--- src/rtl/sensor_packet_scheduler.sv ---
// Merges quat/gyro samples into tear-free snapshots committed only while cs_n is idle.
// Optional macro PKT_SEQ_EN adds a 6-bit packet sequence number in snap_flags[7:2].
module sensor_packet_scheduler #(
    parameter int TIMEOUT_CYCLES = 24000
) (
    input  logic        clk,
    input  logic        rst_n,
    input  logic        quat_valid,
    input  logic [15:0] quat_w,
    input  logic [15:0] quat_x,
    input  logic [15:0] quat_y,
    input  logic [15:0] quat_z,
    input  logic        gyro_valid,
    input  logic [15:0] gyro_x,
    input  logic [15:0] gyro_y,
    input  logic [15:0] gyro_z,
    input  logic        cs_n,
    output logic [15:0] snap_quat_w,
    output logic [15:0] snap_quat_x,
    output logic [15:0] snap_quat_y,
    output logic [15:0] snap_quat_z,
    output logic [15:0] snap_gyro_x,
    output logic [15:0] snap_gyro_y,
    output logic [15:0] snap_gyro_z,
    output logic [7:0]  snap_flags,
    output logic        drdy,
    output logic [7:0]  overrun_cnt
);

    localparam int TW = (TIMEOUT_CYCLES > 2) ? $clog2(TIMEOUT_CYCLES) : 1;
    localparam logic [TW-1:0] T_LAST = TW'(TIMEOUT_CYCLES - 1);

    typedef enum logic [1:0] {
        IDLE    = 2'd0,
        COLLECT = 2'd1,
        WAIT_CS = 2'd2
    } state_t;

    state_t        state;
    state_t        state_next;
    logic [TW-1:0] timer;
    logic          timer_clr;
    logic          timer_inc;
    logic          commit;

    logic          s1;
    logic          s2;
    logic          cs_idle;
    logic          cs_fall;

    logic [15:0]   stg_w, stg_x, stg_y, stg_z;
    logic [15:0]   stg_gx, stg_gy, stg_gz;
    logic          quat_fresh;
    logic          gyro_fresh;
    logic          any_pulse;
    logic          ready;

    always_ff @(posedge clk or negedge rst_n) begin
        if (!rst_n) begin
            s1 <= 1'b0;
            s2 <= 1'b0;
        end else begin
            s1 <= cs_n;
            s2 <= s1;
        end
    end

    // Raw cs_n term blocks commit even for glitches the synchronizer misses
    assign cs_idle   = cs_n & s1 & s2;
    assign cs_fall   = s2 & ~s1;
    assign any_pulse = quat_valid | gyro_valid;
    assign ready     = (quat_fresh & gyro_fresh) | (timer == T_LAST);

    always_comb begin
        state_next = state;
        commit     = 1'b0;
        timer_clr  = 1'b0;
        timer_inc  = 1'b0;
        unique case (state)
            IDLE: begin
                if (any_pulse) begin
                    state_next = COLLECT;
                    timer_clr  = 1'b1;
                end
            end
            COLLECT: begin
                if (ready) begin
                    if (cs_idle) commit = 1'b1;
                    else         state_next = WAIT_CS;
                end else begin
                    timer_inc = 1'b1;
                end
            end
            WAIT_CS: begin
                if (cs_idle) commit = 1'b1;
            end
            default: state_next = IDLE;
        endcase
        // A pulse landing on the commit edge starts the next packet
        if (commit) begin
            state_next = any_pulse ? COLLECT : IDLE;
            timer_clr  = 1'b1;
        end
    end

    always_ff @(posedge clk or negedge rst_n) begin
        if (!rst_n) begin
            state <= IDLE;
            timer <= '0;
        end else begin
            state <= state_next;
            if (timer_clr)      timer <= '0;
            else if (timer_inc) timer <= timer + 1'b1;
        end
    end

    always_ff @(posedge clk or negedge rst_n) begin
        if (!rst_n) begin
            stg_w      <= '0;
            stg_x      <= '0;
            stg_y      <= '0;
            stg_z      <= '0;
            stg_gx     <= '0;
            stg_gy     <= '0;
            stg_gz     <= '0;
            quat_fresh <= 1'b0;
            gyro_fresh <= 1'b0;
        end else begin
            if (quat_valid) begin
                stg_w <= quat_w;
                stg_x <= quat_x;
                stg_y <= quat_y;
                stg_z <= quat_z;
            end
            if (gyro_valid) begin
                stg_gx <= gyro_x;
                stg_gy <= gyro_y;
                stg_gz <= gyro_z;
            end
            if (commit) begin
                quat_fresh <= quat_valid;
                gyro_fresh <= gyro_valid;
            end else begin
                quat_fresh <= quat_fresh | quat_valid;
                gyro_fresh <= gyro_fresh | gyro_valid;
            end
        end
    end

`ifdef PKT_SEQ_EN
    logic [5:0] seq;
    logic [5:0] seq_next;

    assign seq_next = seq + 6'd1;

    always_ff @(posedge clk or negedge rst_n) begin
        if (!rst_n)      seq <= '0;
        else if (commit) seq <= seq_next;
    end
`else
    logic [5:0] seq_next;

    assign seq_next = 6'd0;
`endif

    always_ff @(posedge clk or negedge rst_n) begin
        if (!rst_n) begin
            snap_quat_w <= '0;
            snap_quat_x <= '0;
            snap_quat_y <= '0;
            snap_quat_z <= '0;
            snap_gyro_x <= '0;
            snap_gyro_y <= '0;
            snap_gyro_z <= '0;
            snap_flags  <= '0;
        end else if (commit) begin
            snap_quat_w <= stg_w;
            snap_quat_x <= stg_x;
            snap_quat_y <= stg_y;
            snap_quat_z <= stg_z;
            snap_gyro_x <= stg_gx;
            snap_gyro_y <= stg_gy;
            snap_gyro_z <= stg_gz;
            snap_flags  <= {seq_next, gyro_fresh, quat_fresh};
        end
    end

    always_ff @(posedge clk or negedge rst_n) begin
        if (!rst_n) begin
            drdy        <= 1'b0;
            overrun_cnt <= '0;
        end else begin
            if (commit)       drdy <= 1'b1;
            else if (cs_fall) drdy <= 1'b0;
            if (commit && drdy && overrun_cnt != 8'hFF)
                overrun_cnt <= overrun_cnt + 8'd1;
        end
    end

endmodule

--- config.mk ---
export PLATFORM = ihp-sg13g2
export DESIGN_NAME = sensor_packet_scheduler
export DESIGN_NICKNAME = d
export VERILOG_FILES = /design/src/rtl/sensor_packet_scheduler.sv
export SDC_FILE = /design/constraint.sdc
export NUM_CORES = 1
export LEC_CHECK = 0
export BUFFER_PORTS_ARGS = -buffer_cell sg13g2_buf_2
export CORE_ASPECT_RATIO = 0.9
export CORE_MARGIN = 20
export CORE_UTILIZATION = 54
export CTS_CLUSTER_DIAMETER = 120
export DETAILED_ROUTE_END_ITERATION = 10
export GPL_TIMING_DRIVEN = 0
export PLACE_DENSITY = 0.93
export REMOVE_ABC_BUFFERS = 1
export SETUP_SLACK_MARGIN = 0.05
export SYNTH_ARGS = -nofsm -noshare
export SYNTH_HDL_FRONTEND = slang
export SYNTH_SLANG_ARGS = --single-unit
--- constraint.sdc ---
create_clock -name clk -period 1.5 [get_ports clk]
set_input_delay 0.225 -clock clk [delete_from_list [all_inputs] [get_ports clk]]
set_output_delay 0.225 -clock clk [all_outputs]
set_load 0.02 [all_outputs]
# Word-level counts from Yosys, hierarchy flattened
# Index checks and enable logic that the tools add are counted.
[classes]
bitwise_logic = 9
n_addsub = 2
n_reduce_logical = 6
eq_ne = 8
n_mux = 20
[ops]
columns = ["op", "count"]
rows = [
  ["2-to-1 mux 15 bit", 2],
  ["adder 15 x 1 -> 15 bit (second input constant)", 1],
  ["equality test 15 bit (second input constant)", 1],
  ["2-to-1 mux 1 bit", 12],
  ["inequality test 3 bit (second input constant)", 3],
  ["adder 8 x 1 -> 8 bit (second input constant)", 1],
  ["2-to-1 mux 2 bit", 4],
  ["inequality test 8 bit (second input constant)", 1],
  ["one-hot mux 2 bit (3 select lines)", 1],
  ["AND 1 bit", 4],
  ["OR 1 bit", 4],
  ["AND reduction 4 bit", 1],
  ["nonzero test 2 bit", 2],
  ["equality test 2 x 1 -> 1 bit (second input constant)", 1],
  ["equality test 2 bit (second input constant)", 1],
  ["logical AND 1 bit", 2],
  ["logical NOT 2 bit", 1],
  ["inequality test 2 bit (second input constant)", 1],
  ["one-hot mux 1 bit (2 select lines)", 1],
  ["inverter 1 bit", 1],
]
[totals]
wordCells = 68
reg_bits = 256
inputBits = 117
out_inout_bits = 129

# Logic depth before layout (Yosys ltp)
# Gate-level depths: netlist of the first run.
[logic_depth]
word_depth = 7
depth_mapped = 10
mapped_depth_nobuf = 5

# Worst setup path before layout of the first run
# Ideal clock, no wire load.
[synth_path]
path_kind = "register to register"
start = "register timer[7]"
end = "register snap_quat_w[0]"
path_stages_with_launch = 11
synth_period_minus_slack_ns = 1.399
setup_slack_ns = 0.101
arrival_ns = 1.281
required_time_ns = 1.381
setup_time_ns = 0.119
path_cell_list = "dfrbpq_1 and4_1 buf_8 and4_1 nand4_1 buf_4 and2_1 buf_8 buf_16 buf_16 mux2_1"
[synth_via]
elab_chain_len = 4
[synth_rtl]
columns = ["item", "line_no", "rtl"]
rows = [
  ["from (decl)", "41", "logic [TW-1:0] timer;"],
  ["from (signal assigned)", "113", "else if (timer_inc) timer <= timer + 1'b1;"],
  ["equality test 15 bit", "72", "assign ready = (quat_fresh & gyro_fresh) | (timer == T_LAST);"],
  ["OR 1 bit", "72", ""],
  ["2-to-1 mux 1 bit", "87", "if (ready) begin"],
  ["one-hot mux 1 bit (2 select lines)", "79", "unique case (state)"],
  ["to (signal assigned)", "177", "snap_quat_w <= stg_w;"],
  ["to (decl)", "18", "output logic [15:0] snap_quat_w,"],
]
# Every way passes these cells.
# A chain may end at the register's enable or synchronous reset.

# Final worst setup path of the first run
[layout_path]
start = "register timer[7]"
end = "register snap_gyro_x[6]"
[layout_via]
elab_chain_len = 4
[layout_rtl]
columns = ["item", "line_no", "rtl"]
rows = [
  ["equality test 15 bit", "72", ""],
  ["OR 1 bit", "72", ""],
  ["2-to-1 mux 1 bit", "87", ""],
  ["one-hot mux 1 bit (2 select lines)", "79", ""],
  ["to (signal assigned)", "181", "snap_gyro_x <= stg_gx;"],
  ["to (decl)", "22", "output logic [15:0] snap_gyro_x,"],
]
# Every way passes these cells.

==> Flow_metrics.wiki, run 1 <==
{| class="wikitable"
! Metric !! Value
|-
| Slowest cell delay on critical path || around 0.20 ns
|-
| H-tree level count || 3
|-
| Synth area leader || sg13g2_dfrbpq_1
|-
| Internal power consumption || 17.2 mW
|-
| Relative max-transition margin || 0.886
|-
| Maximum resistive drop on vdd || 10,800 uV
|-
| Ratio of cells with drive above 1 in the final layout || 0.318
|-
| Final core utilization || 0.697
|-
| Flop and latch count out of synthesis || 256
|-
| Worst path slowest cell || sg13g2_and2_2
|-
| CP max FO || 5
|-
| Total Routing Usage GR || 0.0938
|-
| Number of global-route vias before repair || 7,013
|-
| Final global-route overflow total || 0
|-
| Period utilization || 0.969
|-
| Worst endpoint required time || 1.66 ns
|-
| Commonest non-fill, non-tap cell in the layout || sg13g2_dfrbpq_1
|-
| Net switching power of the design || roughly 4.7 mW
|-
| Cell Area, Synth || 0.0185 mm2
|-
| Portion of netlist area occupied by mux cells || 0.224
|-
| Clock group share of total power || 0.246
|-
| Class of the most critical hold timing path || in2reg
|-
| Fin Setup TNS || 0 ns
|-
| Simple-gate portion of the synthesized area || 0.0365
|-
| Width of the die || about 240 um
|-
| Count of mapped cells out of synthesis || 657
|-
| Xor-xnor portion of the synthesized cell area || 0.00784
|-
| Number of design rule violations left after detail routing || 0
|-
| Number of placement rows || between 40 and 50
|-
| Average instance area after synthesis || approximately 28 um2
|-
| Count of distinct cell types in the synthesized netlist || 28
|-
| Routed Antenna Nets || 0
|-
| Largest net degree at the start of global routing || 9
|-
| Vert. Die Dim || 216 um
|-
| Final worst setup slack || 0.0465 ns
|-
| Total of max-cap violations || 0
|-
| Wire length of the first global-routing pass || 53,800 um
|-
| Area share of the largest cell type after synthesis || 0.678
|-
| Inserted Clock Buffers || 41
|-
| Reg power frac || 0.564
|-
| Maximum achievable frequency || 688 MHz
|-
| TritonCTS clock tree || built
|-
| PwrDens || 950 mW/mm2
|-
| Slew Viols, Final || 0
|-
| Number of clock sinks || 256
|-
| Transition time of the tightest slew-check pin || approximately 0.29 ns
|-
| Worst slack after detailed placement || -0.781 ns
|-
| Count of inserted antenna diode cells || 0
|-
| Combinational family with the most area after synthesis || multiplexers
|-
| Root buffer selected by CTS || sg13g2_buf_8
|-
| Gate power share || 0.190
|-
| Portion of the post-synthesis area used by sequential elements || 0.678
|-
| Number of detailed-routing iterations run before antenna repair || 4
|-
| Kind of start point of the critical path || register
|-
| Buffers added on ports || 239
|-
| Core outline area || approximately 0.033 mm2
|-
| First-iteration detailed-routing DRC count || 303
|-
| Clock period minus final worst setup slack || around 1.5 ns
|-
| Count of yosys warnings during synthesis || 1
|-
| Cell Chain, Critical Path || and4_2, and4_1, nand4_1, and2_2, buf_8, buf_16, buf_16, mux2_1
|-
| Signed area change from the synthesized netlist to the final layout || 24.8%
|-
| Post-synthesis compound-gate area fraction || 0.0203
|-
| Data arrival at the endpoint of the critical path || 1.62 ns
|-
| Number of max-fanout violations in the final report || 0
|-
| Ports placed on the boundary || 246
|-
| Final count of hold timing violations || 0
|-
| Cell mode on critical path || sg13g2_buf_16
|-
| Clock Latency Late Sink || between 0.2 and 0.3 ns
|-
| Outcome || complete, no violations
|-
| Top cells by area in the synthesized netlist || sg13g2_dfrbpq_1, sg13g2_mux2_1, sg13g2_buf_1
|-
| Nets@finish || 1,124
|-
| Kind of capture point of the worst setup path || register
|-
| Vias after detailed routing || approximately 6,300
|-
| Leakage power figure || between 800 and 900 nW
|-
| Startpoint-to-endpoint class of the critical path || reg2reg
|-
| Maximum number of buffers from clock root to sink || 3
|-
| Switching fraction of total power || 0.214
|-
| Detail-routed net length per standard cell || about 36 um
|-
| Clock-pin slew reported for the worst setup and hold paths after clock tree synthesis || about 0.02 ns
|-
| Via-per-instance ratio || between 6 and 7
|-
| Total Routed Length || between 30,000 and 40,000 um
|-
| Post-route clock skew || between 0.006 and 0.007 ns
|-
| Total setup violations reported at the end of the flow || 0
|-
| Post-DP HPWL || about 28,000 um
|-
| Most frequent cells in the layout || sg13g2_dfrbpq_1, sg13g2_buf_2, sg13g2_mux2_1
|-
| Tap cells || 0
|-
| Antenna violations before repair || 0
|-
| Final GP Congestion || 0.585
|-
| Setup repair after global routing missed its margin || true
|-
| Starting utilization of the core area || 0.558
|-
| # hold bufs at CTS || 0
|-
| Die ar. || 0.0507 mm2
|}
[path summary, 6_finish.rpt]
kind	start	end	slack (ns)	depth (start not counted)
max	timer[7]$_DFFE_PN0P_	snap_gyro_x[6]$_DFFE_PN0P_	0.05	8
min	cs_n	s1$_DFF_PN0_	0.04	1
max reg2reg	timer[7]$_DFFE_PN0P_	snap_gyro_x[6]$_DFFE_PN0P_	0.05	8
min reg2reg	s1$_DFF_PN0_	s2$_DFF_PN0_	0.25	0
max in group asynchronous	rst_n	snap_quat_y[5]$_DFFE_PN0P_	0.19	6
min in group asynchronous	rst_n	stg_gz[6]$_DFFE_PN0P_	0.48	3
[cell type report]
cell class	count	area [um2]
clock buffers	41	1660
inverters	7	38.1
fillers	1254	10000
flip-flops and latches	256	12600
multi-input cells	349	5370
tie cells	6	43.5
repair buffers	346	3430
[logic make-up after synthesis]
| family | count (synthesis) |
|---|---|
| flops | 256 |
| xor+xnor | 10 |
| compound gates | 40 |
| simple gates | 70 |
| buf+inv | 51 |
| mux | 229 |
| other cells | 1 |
[power groups by stage]
stage,clock network [mW],registers (mW),logic (mW)
after floorplan,0,13.1,1.42
after global placement,0,12.4,4.12
after detailed placement,0,12.4,4.02
after CTS,5.45,12.4,4.11
after global routing,5.69,12.5,4.44
final,5.40,12.4,4.16
[critical path, delay by kind of cell, from the launching register on]
family                 cells  cell delay (ns)
buffers and inverters      3             0.27
multiplexers               1             0.14
flip-flops                 1             0.19
AND/OR/NAND/NOR            4             0.72
[routing by layer]
layer   GRT usage  wire length [um]
Metal5          0                 0
Metal4    0.00272               615
Metal3      0.150             16300
Metal2      0.233             19500
[stage by stage]
| stage | power, mW | cells | hold slack (ns) | instance area, um2 |
|---|---|---|---|---|
| 4_1_cts | 21.9 | 997 | 0.0209 | 22800 |
| 3_3_place_gp | 16.5 | 857 | 0.227 | 20100 |
| 6_report | 21.9 | 1005 | 0.0396 | 23100 |
| 3_5_place_dp | 16.4 | 949 | 0.227 | 20800 |
| 5_1_grt | 22.6 | 1005 | 0.00573 | 23100 |
| 2_1_floorplan | 14.5 | 618 | 0.212 | 18000 |
[what timing repair did]
item,4_1_cts,5_1_grt
pin swaps,4,3
setup endpoints to repair,125,109
setup buffers,9,10
gates resized for setup,54,25
[cell usage after synthesis]
master             n
sg13g2_buf_2       1
sg13g2_xnor2_1     8
sg13g2_nand4_1     8
sg13g2_and3_1      3
sg13g2_buf_1      28
sg13g2_dfrbpq_1  256
sg13g2_tielo       1
sg13g2_or3_1       9
sg13g2_nor2b_2     1
sg13g2_o21ai_1    17
sg13g2_xor2_1      2
sg13g2_inv_1       7
sg13g2_nand3_1     8
sg13g2_mux2_1    229
sg13g2_buf_4       9
sg13g2_buf_16      4
sg13g2_nand2b_1    2
sg13g2_nor2_1     13
sg13g2_nor2b_1     1
sg13g2_nor3_1      3
sg13g2_and4_1      4
sg13g2_a22oi_1     1
sg13g2_buf_8       2
sg13g2_or2_1       3
sg13g2_a21o_1      3
sg13g2_nand2_1    11
sg13g2_a21oi_1    19
sg13g2_and2_1      4
[sequential cells by signal, indices dropped and copies added (netlist names)]
register and cells:
stg_gx 16, snap_quat_y 16, snap_gyro_x 16, snap_quat_z 16, stg_gy 16, stg_x 16
s1 1, stg_gz 16, s2 1, stg_y 16, timer 15, overrun_cnt 8
snap_quat_w 16, snap_gyro_z 16, gyro_fresh 1, state 2, quat_fresh 1, snap_gyro_y 16
stg_w 16, snap_flags 2, drdy 1, snap_quat_x 16, stg_z 16
Note: power is estimated with default switching activity, not from simulation.
==> run 2, diff against run 1 <==
- ABC_AREA: default -> 1
==> run 2 against run 1 <==
The run now ends with setup timing unresolved. Combinational power is 4% lower. Non-clock buffer count is 59 higher. Fmax is 7.0% lower. Largest cell class unchanged. Largest power group unchanged.
==> Flow_metrics.wiki, run 2 <==
{| class="wikitable"
! Metric !! Value
|-
| Number of detailed-routing iterations run before antenna repair || 5 (+1)
|-
| Filler cell count in the final layout || 1,355 (+8.1%)
|-
| Wire length of the first global-routing pass || 59,800 um (+11%)
|-
| Average instance area after synthesis || 18.6 um2 (-34%)
|-
| Relative max-transition margin || 0.867 (-0.0193)
|-
| Final count of hold timing violations || 0 (unchanged)
|-
| Die ar. || 0.0514 mm2 (+1.3%)
|-
| Antenna violations before repair || 0 (unchanged)
|-
| Fin Setup TNS || -0.440 ns (-0.440 ns)
|-
| Worst endpoint required time || 1.66 ns (about the same)
|-
| Final worst setup slack || -0.0623 ns (-0.109 ns)
|-
| Gate power share || 0.187 (-0.003)
|-
| Total Routed Length || 42,300 um (+16%)
|-
| Ports placed on the boundary || 246 (unchanged)
|-
| Internal power consumption || 16.5 mW (-4.3%)
|-
| Reg power frac || 0.558 (-0.006)
|-
| Total Routing Usage GR || 0.100 (+0.00628)
|-
| Number of design rule violations left after detail routing || 0 (unchanged)
|-
| Outcome || finished, violations left
|-
| Inserted Clock Buffers || 41 (unchanged)
|-
| Count of inserted antenna diode cells || 0 (unchanged)
|-
| Synth area leader || sg13g2_dfrbpq_1
|-
| CP max FO || 4 (-1)
|-
| Final core utilization || 0.713 (+0.0161)
|-
| Worst slack after detailed placement || -0.447 ns (+0.334 ns)
|-
| Number of max-fanout violations in the final report || 0 (unchanged)
|-
| Tap cells || 0 (unchanged)
|-
| Slowest cell delay on critical path || 0.20 ns (about the same)
|-
| Top cells by area in the synthesized netlist || sg13g2_dfrbpq_1, sg13g2_o21ai_1, sg13g2_nand2_1
|-
| Ratio of cells with drive above 1 in the final layout || 0.280 (-0.0387)
|-
| Top cells by count, synth || sg13g2_dfrbpq_1, sg13g2_nand2_1, sg13g2_o21ai_1, sg13g2_inv_1, sg13g2_buf_1
|-
| Leakage power figure || 844 nW (-1.4%)
|-
| TritonCTS clock tree || built
|-
| Clock period minus final worst setup slack || 1.56 ns (+0.109 ns)
|-
| Buffers added on ports || 239 (unchanged)
|-
| Width of the die || 237 um (+0.67%)
|-
| Switching fraction of total power || 0.224 (+0.00983)
|-
| Total of max-cap violations || 0 (unchanged)
|-
| Most frequent cells in the layout || sg13g2_buf_2, sg13g2_dfrbpq_1, sg13g2_nand2_1
|-
| Via-per-instance ratio || 6.03 (-3.5%)
|-
| Number of clock sinks || 256 (unchanged)
|-
| Count of distinct cell types in the synthesized netlist || 29 (+3.6%)
|-
| Post-DP HPWL || 30,400 um (+10%)
|-
| Cell Count Post-Placement || 1,317 (+39%)
|-
| Data arrival at the endpoint of the critical path || 1.72 ns (+0.10 ns)
|-
| Detail-routed net length per standard cell || 30.3 um (-17%)
|-
| Number of global-route vias before repair || 8,242 (+18%)
|-
| Number of placement rows || 46 (+2.2%)
|-
| Cell Chain, Critical Path || buf_1, nor2b_2, nand3_1, nor3_2, nand3_1, buf_4, nor3_2, inv_2, o21ai_1, a21oi_2
|-
| Post-route clock skew || 0.0107 ns (+0.00419 ns)
|-
| Commonest non-fill, non-tap cell in the layout || sg13g2_buf_2
|-
| H-tree level count || 3 (unchanged)
|-
| Setup repair after global routing missed its margin || true
|-
| Leading cell type by number of instances after synthesis || sg13g2_dfrbpq_1
|-
| Slew Viols, Final || 0 (unchanged)
|-
| Largest net degree at the start of global routing || 9 (unchanged)
|-
| Top_reg_cell synth || sg13g2_dfrbpq_1
|-
| Final global-route overflow total || 0 (unchanged)
|-
| Core outline area || 0.0341 mm2 (+3.0%)
|-
| Net switching power of the design || 4.77 mW (+1.3%)
|-
| Vert. Die Dim || 217 um (+0.66%)
|-
| Root buffer selected by CTS || sg13g2_buf_8
|-
| Period utilization || 1.04 (+0.0725)
|-
| Routed Antenna Nets || 0 (unchanged)
|-
| Transition time of the tightest slew-check pin || 0.335 ns (+0.0483 ns)
|-
| Class of the most critical hold timing path || in2reg
|-
| Kind of start point of the critical path || register
|-
| Final std cells w/o fill || 1,398 (+39%)
|-
| Maximum achievable frequency || 640 MHz (-7.0%)
|-
| Flop and latch count out of synthesis || 256 (unchanged)
|-
| Clock-pin slew reported for the worst setup and hold paths after clock tree synthesis || 0.02 ns (about the same)
|-
| PwrDens || 873 mW/mm2 (-8.0%)
|-
| Worst path slowest cell || sg13g2_nand3_1
|-
| Total setup violations reported at the end of the flow || 25 (+25)
|-
| Final GP Congestion || 0.585 (about the same)
|-
| Starting utilization of the core area || 0.551 (-0.00732)
|-
| Power consumption || 21.3 mW (-3.1%)
|-
| Maximum number of buffers from clock root to sink || 3 (unchanged)
|-
| Nets@finish || 1,517 (+35%)
|-
| Maximum resistive drop on vdd || 13,400 uV (+24%)
|-
| Clock group share of total power || 0.255 (+0.009)
|-
| Count of mapped cells out of synthesis || 1,009 (+54%)
|-
| First-iteration detailed-routing DRC count || 468 (+54%)
|-
| Vias after detailed routing || 8,426 (+34%)
|-
| Portion of the post-synthesis area used by sequential elements || 0.667 (-0.0108)
|-
| Kind of capture point of the worst setup path || register
|-
| Startpoint-to-endpoint class of the critical path || reg2reg
|-
| Area share of the largest cell type after synthesis || 0.667 (-0.0108)
|-
| Violations in the final reports || setup timing
|-
| Signed area change from the synthesized netlist to the final layout || 29.4%
|-
| Clock Latency Late Sink || 0.29 ns (about the same)
|-
| Count of yosys warnings during synthesis || 1 (unchanged)
|-
| Cell Area, Synth || 0.0188 mm2 (+1.6%)
|}
## run 2: changes by cell type after synthesis, moves of 5 or more
cell,delta
sg13g2_a21oi_1,-9
sg13g2_buf_8,+12
sg13g2_inv_1,+121
sg13g2_mux2_1,-227
sg13g2_nand2_1,+237
sg13g2_nand2_2,+5
sg13g2_nand4_1,-6
sg13g2_nor2b_1,+8
sg13g2_o21ai_1,+210
sg13g2_or3_1,-9
## run 2: final timing paths
| check | from | end | slack, ns | depth (start not counted) |
|---|---|---|---|---|
| setup / recovery | timer[4]$_DFFE_PN0P_ | timer[11]$_DFFE_PN0P_ | -0.06 | 10 |
| hold reg to reg | s1$_DFF_PN0_ | s2$_DFF_PN0_ | 0.22 | 0 |
| setup reg to reg | timer[4]$_DFFE_PN0P_ | timer[11]$_DFFE_PN0P_ | -0.06 | 10 |
| hold / removal | cs_n | s1$_DFF_PN0_ | 0.04 | 1 |
| max in group asynchronous | rst_n | snap_quat_w[10]$_DFFE_PN0P_ | 0.41 | 5 |
| min in group asynchronous | rst_n | stg_gz[6]$_DFFE_PN0P_ | 0.35 | 2 |
## run 2: cell families (layout without fill, tap and decap cells)
| logic type | after synthesis | after routing | share of synthesized area |
|---|---|---|---|
| AND/OR/NAND/NOR | 303 | 303 | 0.125 |
| flip-flops | 256 | 256 | 0.667 |
| AO/OA/AOI/OAI | 243 | 243 | 0.119 |
| buffers and inverters | 193 | 577 | 0.0790 |
| XOR/XNOR | 11 | 11 | 0.00849 |
| multiplexers | 2 | 2 | 0.00193 |
| other | 1 | 6 | 0.000386 |
## run 2: timing repair
| action | CTS | global route |
|---|---|---|
| hold buffers | 0 | 0 |
| setup endpoints to repair | 133 | 134 |
| resized for setup | 76 | 97 |
| pin swaps | 9 | 24 |
| setup buffers | 15 | 26 |
## run 2: metal layers
layer	vias up	routed length, um	global-route usage
Metal1	4187	-	-
Metal2	3997	23000	0.253
Metal3	238	17800	0.157
Metal4	4	1470	0
Metal5	-	9	0
## run 2: power by group through the flow
stage	Sequential [mW]	Clock (mW)	Combinational (mW)
after floorplan	12.5	0	1.05
after global routing	12.0	5.69	4.29
after CTS	11.8	5.45	3.60
after global placement	11.9	0	3.39
final	11.9	5.43	3.98
after detailed placement	11.9	0	3.46
## run 2: metrics by stage
stage	instance area [um2]	hold WS (ns)
6_report	24300	0.0363
5_1_grt	24300	0.00439
4_1_cts	23300	0.0148
3_5_place_dp	21200	0.213
3_3_place_gp	20200	0.208
2_1_floorplan	18100	0.201
## run 2: layout make-up
| cell class | count | area, um2 | area share |
|---|---|---|---|
| sequential | 256 | 12600 | 0.516 |
| clock buffer | 41 | 1660 | 0.0684 |
| multi-input combinational | 559 | 4870 | 0.200 |
| timing repair buffer | 405 | 4480 | 0.184 |
| tie | 6 | 43.5 | 0.00179 |
| inverter | 131 | 726 | 0.0298 |
## run 2: critical path: cells and delay by family (launching register included)
kind	cells	cell delay [ns]
and+or+nand+nor	5	0.78
buffers and inverters	3	0.25
DFF	1	0.19
AOI/OAI and AO/OA	2	0.22
==> run 3, diff against run 2 <==
- PLACE_DENSITY: 0.93 -> 0.82
==> run 3 against run 2 <==
The run still ends with setup timing unresolved. Register-to-register slack better by 0.05 ns. First-iteration DRC count is 20% lower. Worst setup slack better by 0.046 ns. Highest routed layer unchanged. Critical path type unchanged. Final cell count hardly changed. Count of clock-buffer cells in the layout stayed put. Total power hardly changed. Sequential share of layout area is 0.48 points lower. Flip-flop and latch count stayed put. Fmax is 3.1% higher. Utilization is 0.66 points higher. Largest power group unchanged. Critical path depth is 2 higher.
==> Flow_metrics.wiki, run 3 (synthesized netlist as in run 2, its figures left out) <==
{| class="wikitable"
! Metric !! Value
|-
| Outcome || finished, violations left
|-
| Violations in the final reports || setup timing
|-
| Relative max-transition margin || 0.860 (-0.00635)
|-
| Tap cells || 0 (unchanged)
|-
| Final GP Congestion || 0.582 (-0.41%)
|-
| Die ar. || 0.0514 mm2 (unchanged)
|-
| Period utilization || 1.01 (-0.0310)
|-
| Total area of sequential cells || 0.0126 mm2 (about the same)
|-
| Number of detailed-routing iterations run before antenna repair || 4 (-1)
|-
| CP max FO || 6 (+2)
|-
| Worst slack after detailed placement || -0.311 ns (+0.136 ns)
|-
| Setup repair after global routing missed its margin || true
|-
| Largest net degree at the start of global routing || 9 (unchanged)
|-
| Number of placement rows || 46 (unchanged)
|-
| Maximum number of buffers from clock root to sink || 3 (unchanged)
|-
| Data arrival at the endpoint of the critical path || 1.65 ns (-0.07 ns)
|-
| Root buffer selected by CTS || sg13g2_buf_8
|-
| Post-route Metal2 wirelength || 22,500 um (-2.0%)
|-
| Most frequent cells in the layout || sg13g2_dfrbpq_1, sg13g2_buf_2, sg13g2_nand2_1, sg13g2_o21ai_1, sg13g2_inv_1
|-
| Fin Setup TNS || -0.0320 ns (+0.408 ns)
|-
| Maximum achievable frequency || 660 MHz (+3.1%)
|-
| Routed wl Metal3 || 17,200 um (-3.6%)
|-
| Nets@finish || 1,516 (-0.066%)
|-
| Routed Antenna Nets || 0 (unchanged)
|-
| Startpoint-to-endpoint class of the critical path || reg2reg
|-
| Total setup violations reported at the end of the flow || 3 (-88%)
|-
| Signed area change from the synthesized netlist to the final layout || 30.6%
|-
| Maximum resistive drop on vdd || 11,700 uV (-13%)
|-
| Number of global-route vias before repair || 8,282 (+0.49%)
|-
| Clock Latency Late Sink || 0.29 ns (about the same)
|-
| Commonest non-fill, non-tap cell in the layout || sg13g2_dfrbpq_1
|-
| Final std cells w/o fill || 1,397 (-0.072%)
|-
| Final global-route overflow total || 0 (unchanged)
|-
| Vias after detailed routing || 8,085 (-4.0%)
|-
| Cell depth of the worst hold path || 1 (unchanged)
|-
| Detail Route Metal4 WL || 602 um (-59%)
|-
| Detail-routed net length per standard cell || 28.9 um (-4.6%)
|-
| Total Routing Usage GR || 0.0971 (-0.00295)
|-
| Via-per-instance ratio || 5.79 (-4.0%)
|-
| Total of max-cap violations || 0 (unchanged)
|-
| Number of clock sinks || 256 (unchanged)
|-
| Post-DP HPWL || 29,500 um (-2.9%)
|-
| Post-route clock skew || 0.00668 ns (-0.00402 ns)
|-
| Kind of start point of the critical path || register
|-
| Buffers added on ports || 239 (unchanged)
|-
| Wire length of the first global-routing pass || 58,300 um (-2.5%)
|-
| Clock period minus final worst setup slack || 1.52 ns (-0.0464 ns)
|-
| Worst-case reg-to-reg path depth || 12 (+2)
|-
| Core outline area || 0.0341 mm2 (unchanged)
|-
| Clock-pin slew reported for the worst setup and hold paths after clock tree synthesis || 0.02 ns (about the same)
|-
| Inserted Clock Buffers || 41 (unchanged)
|-
| TritonCTS clock tree || built
|-
| Final count of hold timing violations || 0 (unchanged)
|-
| Cell Count Post-Placement || 1,319 (+0.15%)
|-
| Footprint of the multi-input gates || 0.00486 mm2 (-0.19%)
|-
| First-iteration detailed-routing DRC count || 373 (-20%)
|-
| Width of the die || 237 um (unchanged)
|-
| Ports placed on the boundary || 246 (unchanged)
|-
| Ratio of cells with drive above 1 in the final layout || 0.278 (-0.00195)
|-
| Worst endpoint required time || 1.64 ns (-0.02 ns)
|-
| Final worst setup slack || -0.0159 ns (+0.0464 ns)
|-
| Starting utilization of the core area || 0.551 (unchanged)
|-
| Slew Viols, Final || 0 (unchanged)
|-
| Hold slack || 0.0378 ns (+0.00146 ns)
|-
| Total Routed Length || 40,300 um (-4.7%)
|-
| Final core utilization || 0.720 (+0.00664)
|-
| Number of max-fanout violations in the final report || 0 (unchanged)
|-
| Antenna violations before repair || 0 (unchanged)
|-
| Number of design rule violations left after detail routing || 0 (unchanged)
|-
| Transition time of the tightest slew-check pin || 0.351 ns (+0.0159 ns)
|-
| Vert. Die Dim || 217 um (unchanged)
|-
| H-tree level count || 3 (unchanged)
|-
| Kind of capture point of the worst setup path || register
|-
| Filler cell count in the final layout || 1,375 (+1.5%)
|-
| PwrDens || 865 mW/mm2 (-0.95%)
|-
| Count of inserted antenna diode cells || 0 (unchanged)
|-
| Class of the most critical hold timing path || in2reg
|-
| Leakage power figure || 824 nW (-2.4%)
|}
==> run 3: changes by cell type in the layout (fill, tap and decap cells not counted), sizes merged <==
cell	change
buf	-1
==> run 3: worst paths after layout <==
check                                                  end  slack [ns]             startpoint
worst min-delay path                          s1$_DFF_PN0_        0.04                   cs_n
max in group asynchronous       snap_quat_w[4]$_DFFE_PN0P_        0.21                  rst_n
worst max-delay path            snap_quat_y[0]$_DFFE_PN0P_       -0.02  timer[13]$_DFFE_PN0P_
worst min register to register                s2$_DFF_PN0_        0.23           s1$_DFF_PN0_
worst max register to register  snap_quat_y[0]$_DFFE_PN0P_       -0.02  timer[13]$_DFFE_PN0P_
min in group asynchronous            stg_gz[3]$_DFFE_PN0P_        0.47                  rst_n
==> run 3: layout make-up <==
cell class	count	area share
timing repair buffer	404	0.192
clock buffer	41	0.0677
inverter	131	0.0292
sequential	256	0.511
tie	6	0.00177
multi-input combinational	559	0.198
==> run 3: repair_timing <==
| item | CTS | global route |
|---|---|---|
| endpoints found under the setup margin | 131 | 155 |
| hold buffers | 0 | 0 |
| setup buffers | 19 | 21 |
| pin swaps | 5 | 26 |
| gates resized for setup | 48 | 141 |
| hold endpoints to repair | 0 | 0 |
==> run 3: worst max-delay path: stages, from the launching register on <==
cell             delay [ns]
sg13g2_dfrbpq_2        0.21
sg13g2_nor3_1          0.13
sg13g2_nor2b_2         0.14
sg13g2_nand2_2         0.08
sg13g2_nand2_2         0.06
sg13g2_nand2_2         0.06
sg13g2_o21ai_1         0.08
sg13g2_nand2_2         0.12
sg13g2_buf_8           0.14
sg13g2_buf_8           0.09
sg13g2_buf_16          0.08
sg13g2_buf_8           0.07
sg13g2_o21ai_1         0.12
==> run 3: power breakdown <==
part	internal, mW	switching, mW
Sequential	11.3	0.551
Combinational	1.65	2.28
Clock	3.54	1.91
Total	16.5	4.74
==> run 3: per-layer routing <==
layer   global-route usage  up-vias  share of wire
Metal1                   -     4185              -
Metal2               0.242     3766           0.56
Metal3               0.154      132           0.43
Metal4            0.000501        2          0.015
Metal5                   0        -        0.00012
==> run 3: stage by stage <==
stage | power [mW] | instance area [um2]
floorplan | 13.6 | 18100
global route | 22.0 | 24600
detailed placement | 15.3 | 21200
CTS | 20.8 | 23200
global placement | 15.3 | 20200
finish | 21.3 | 24600
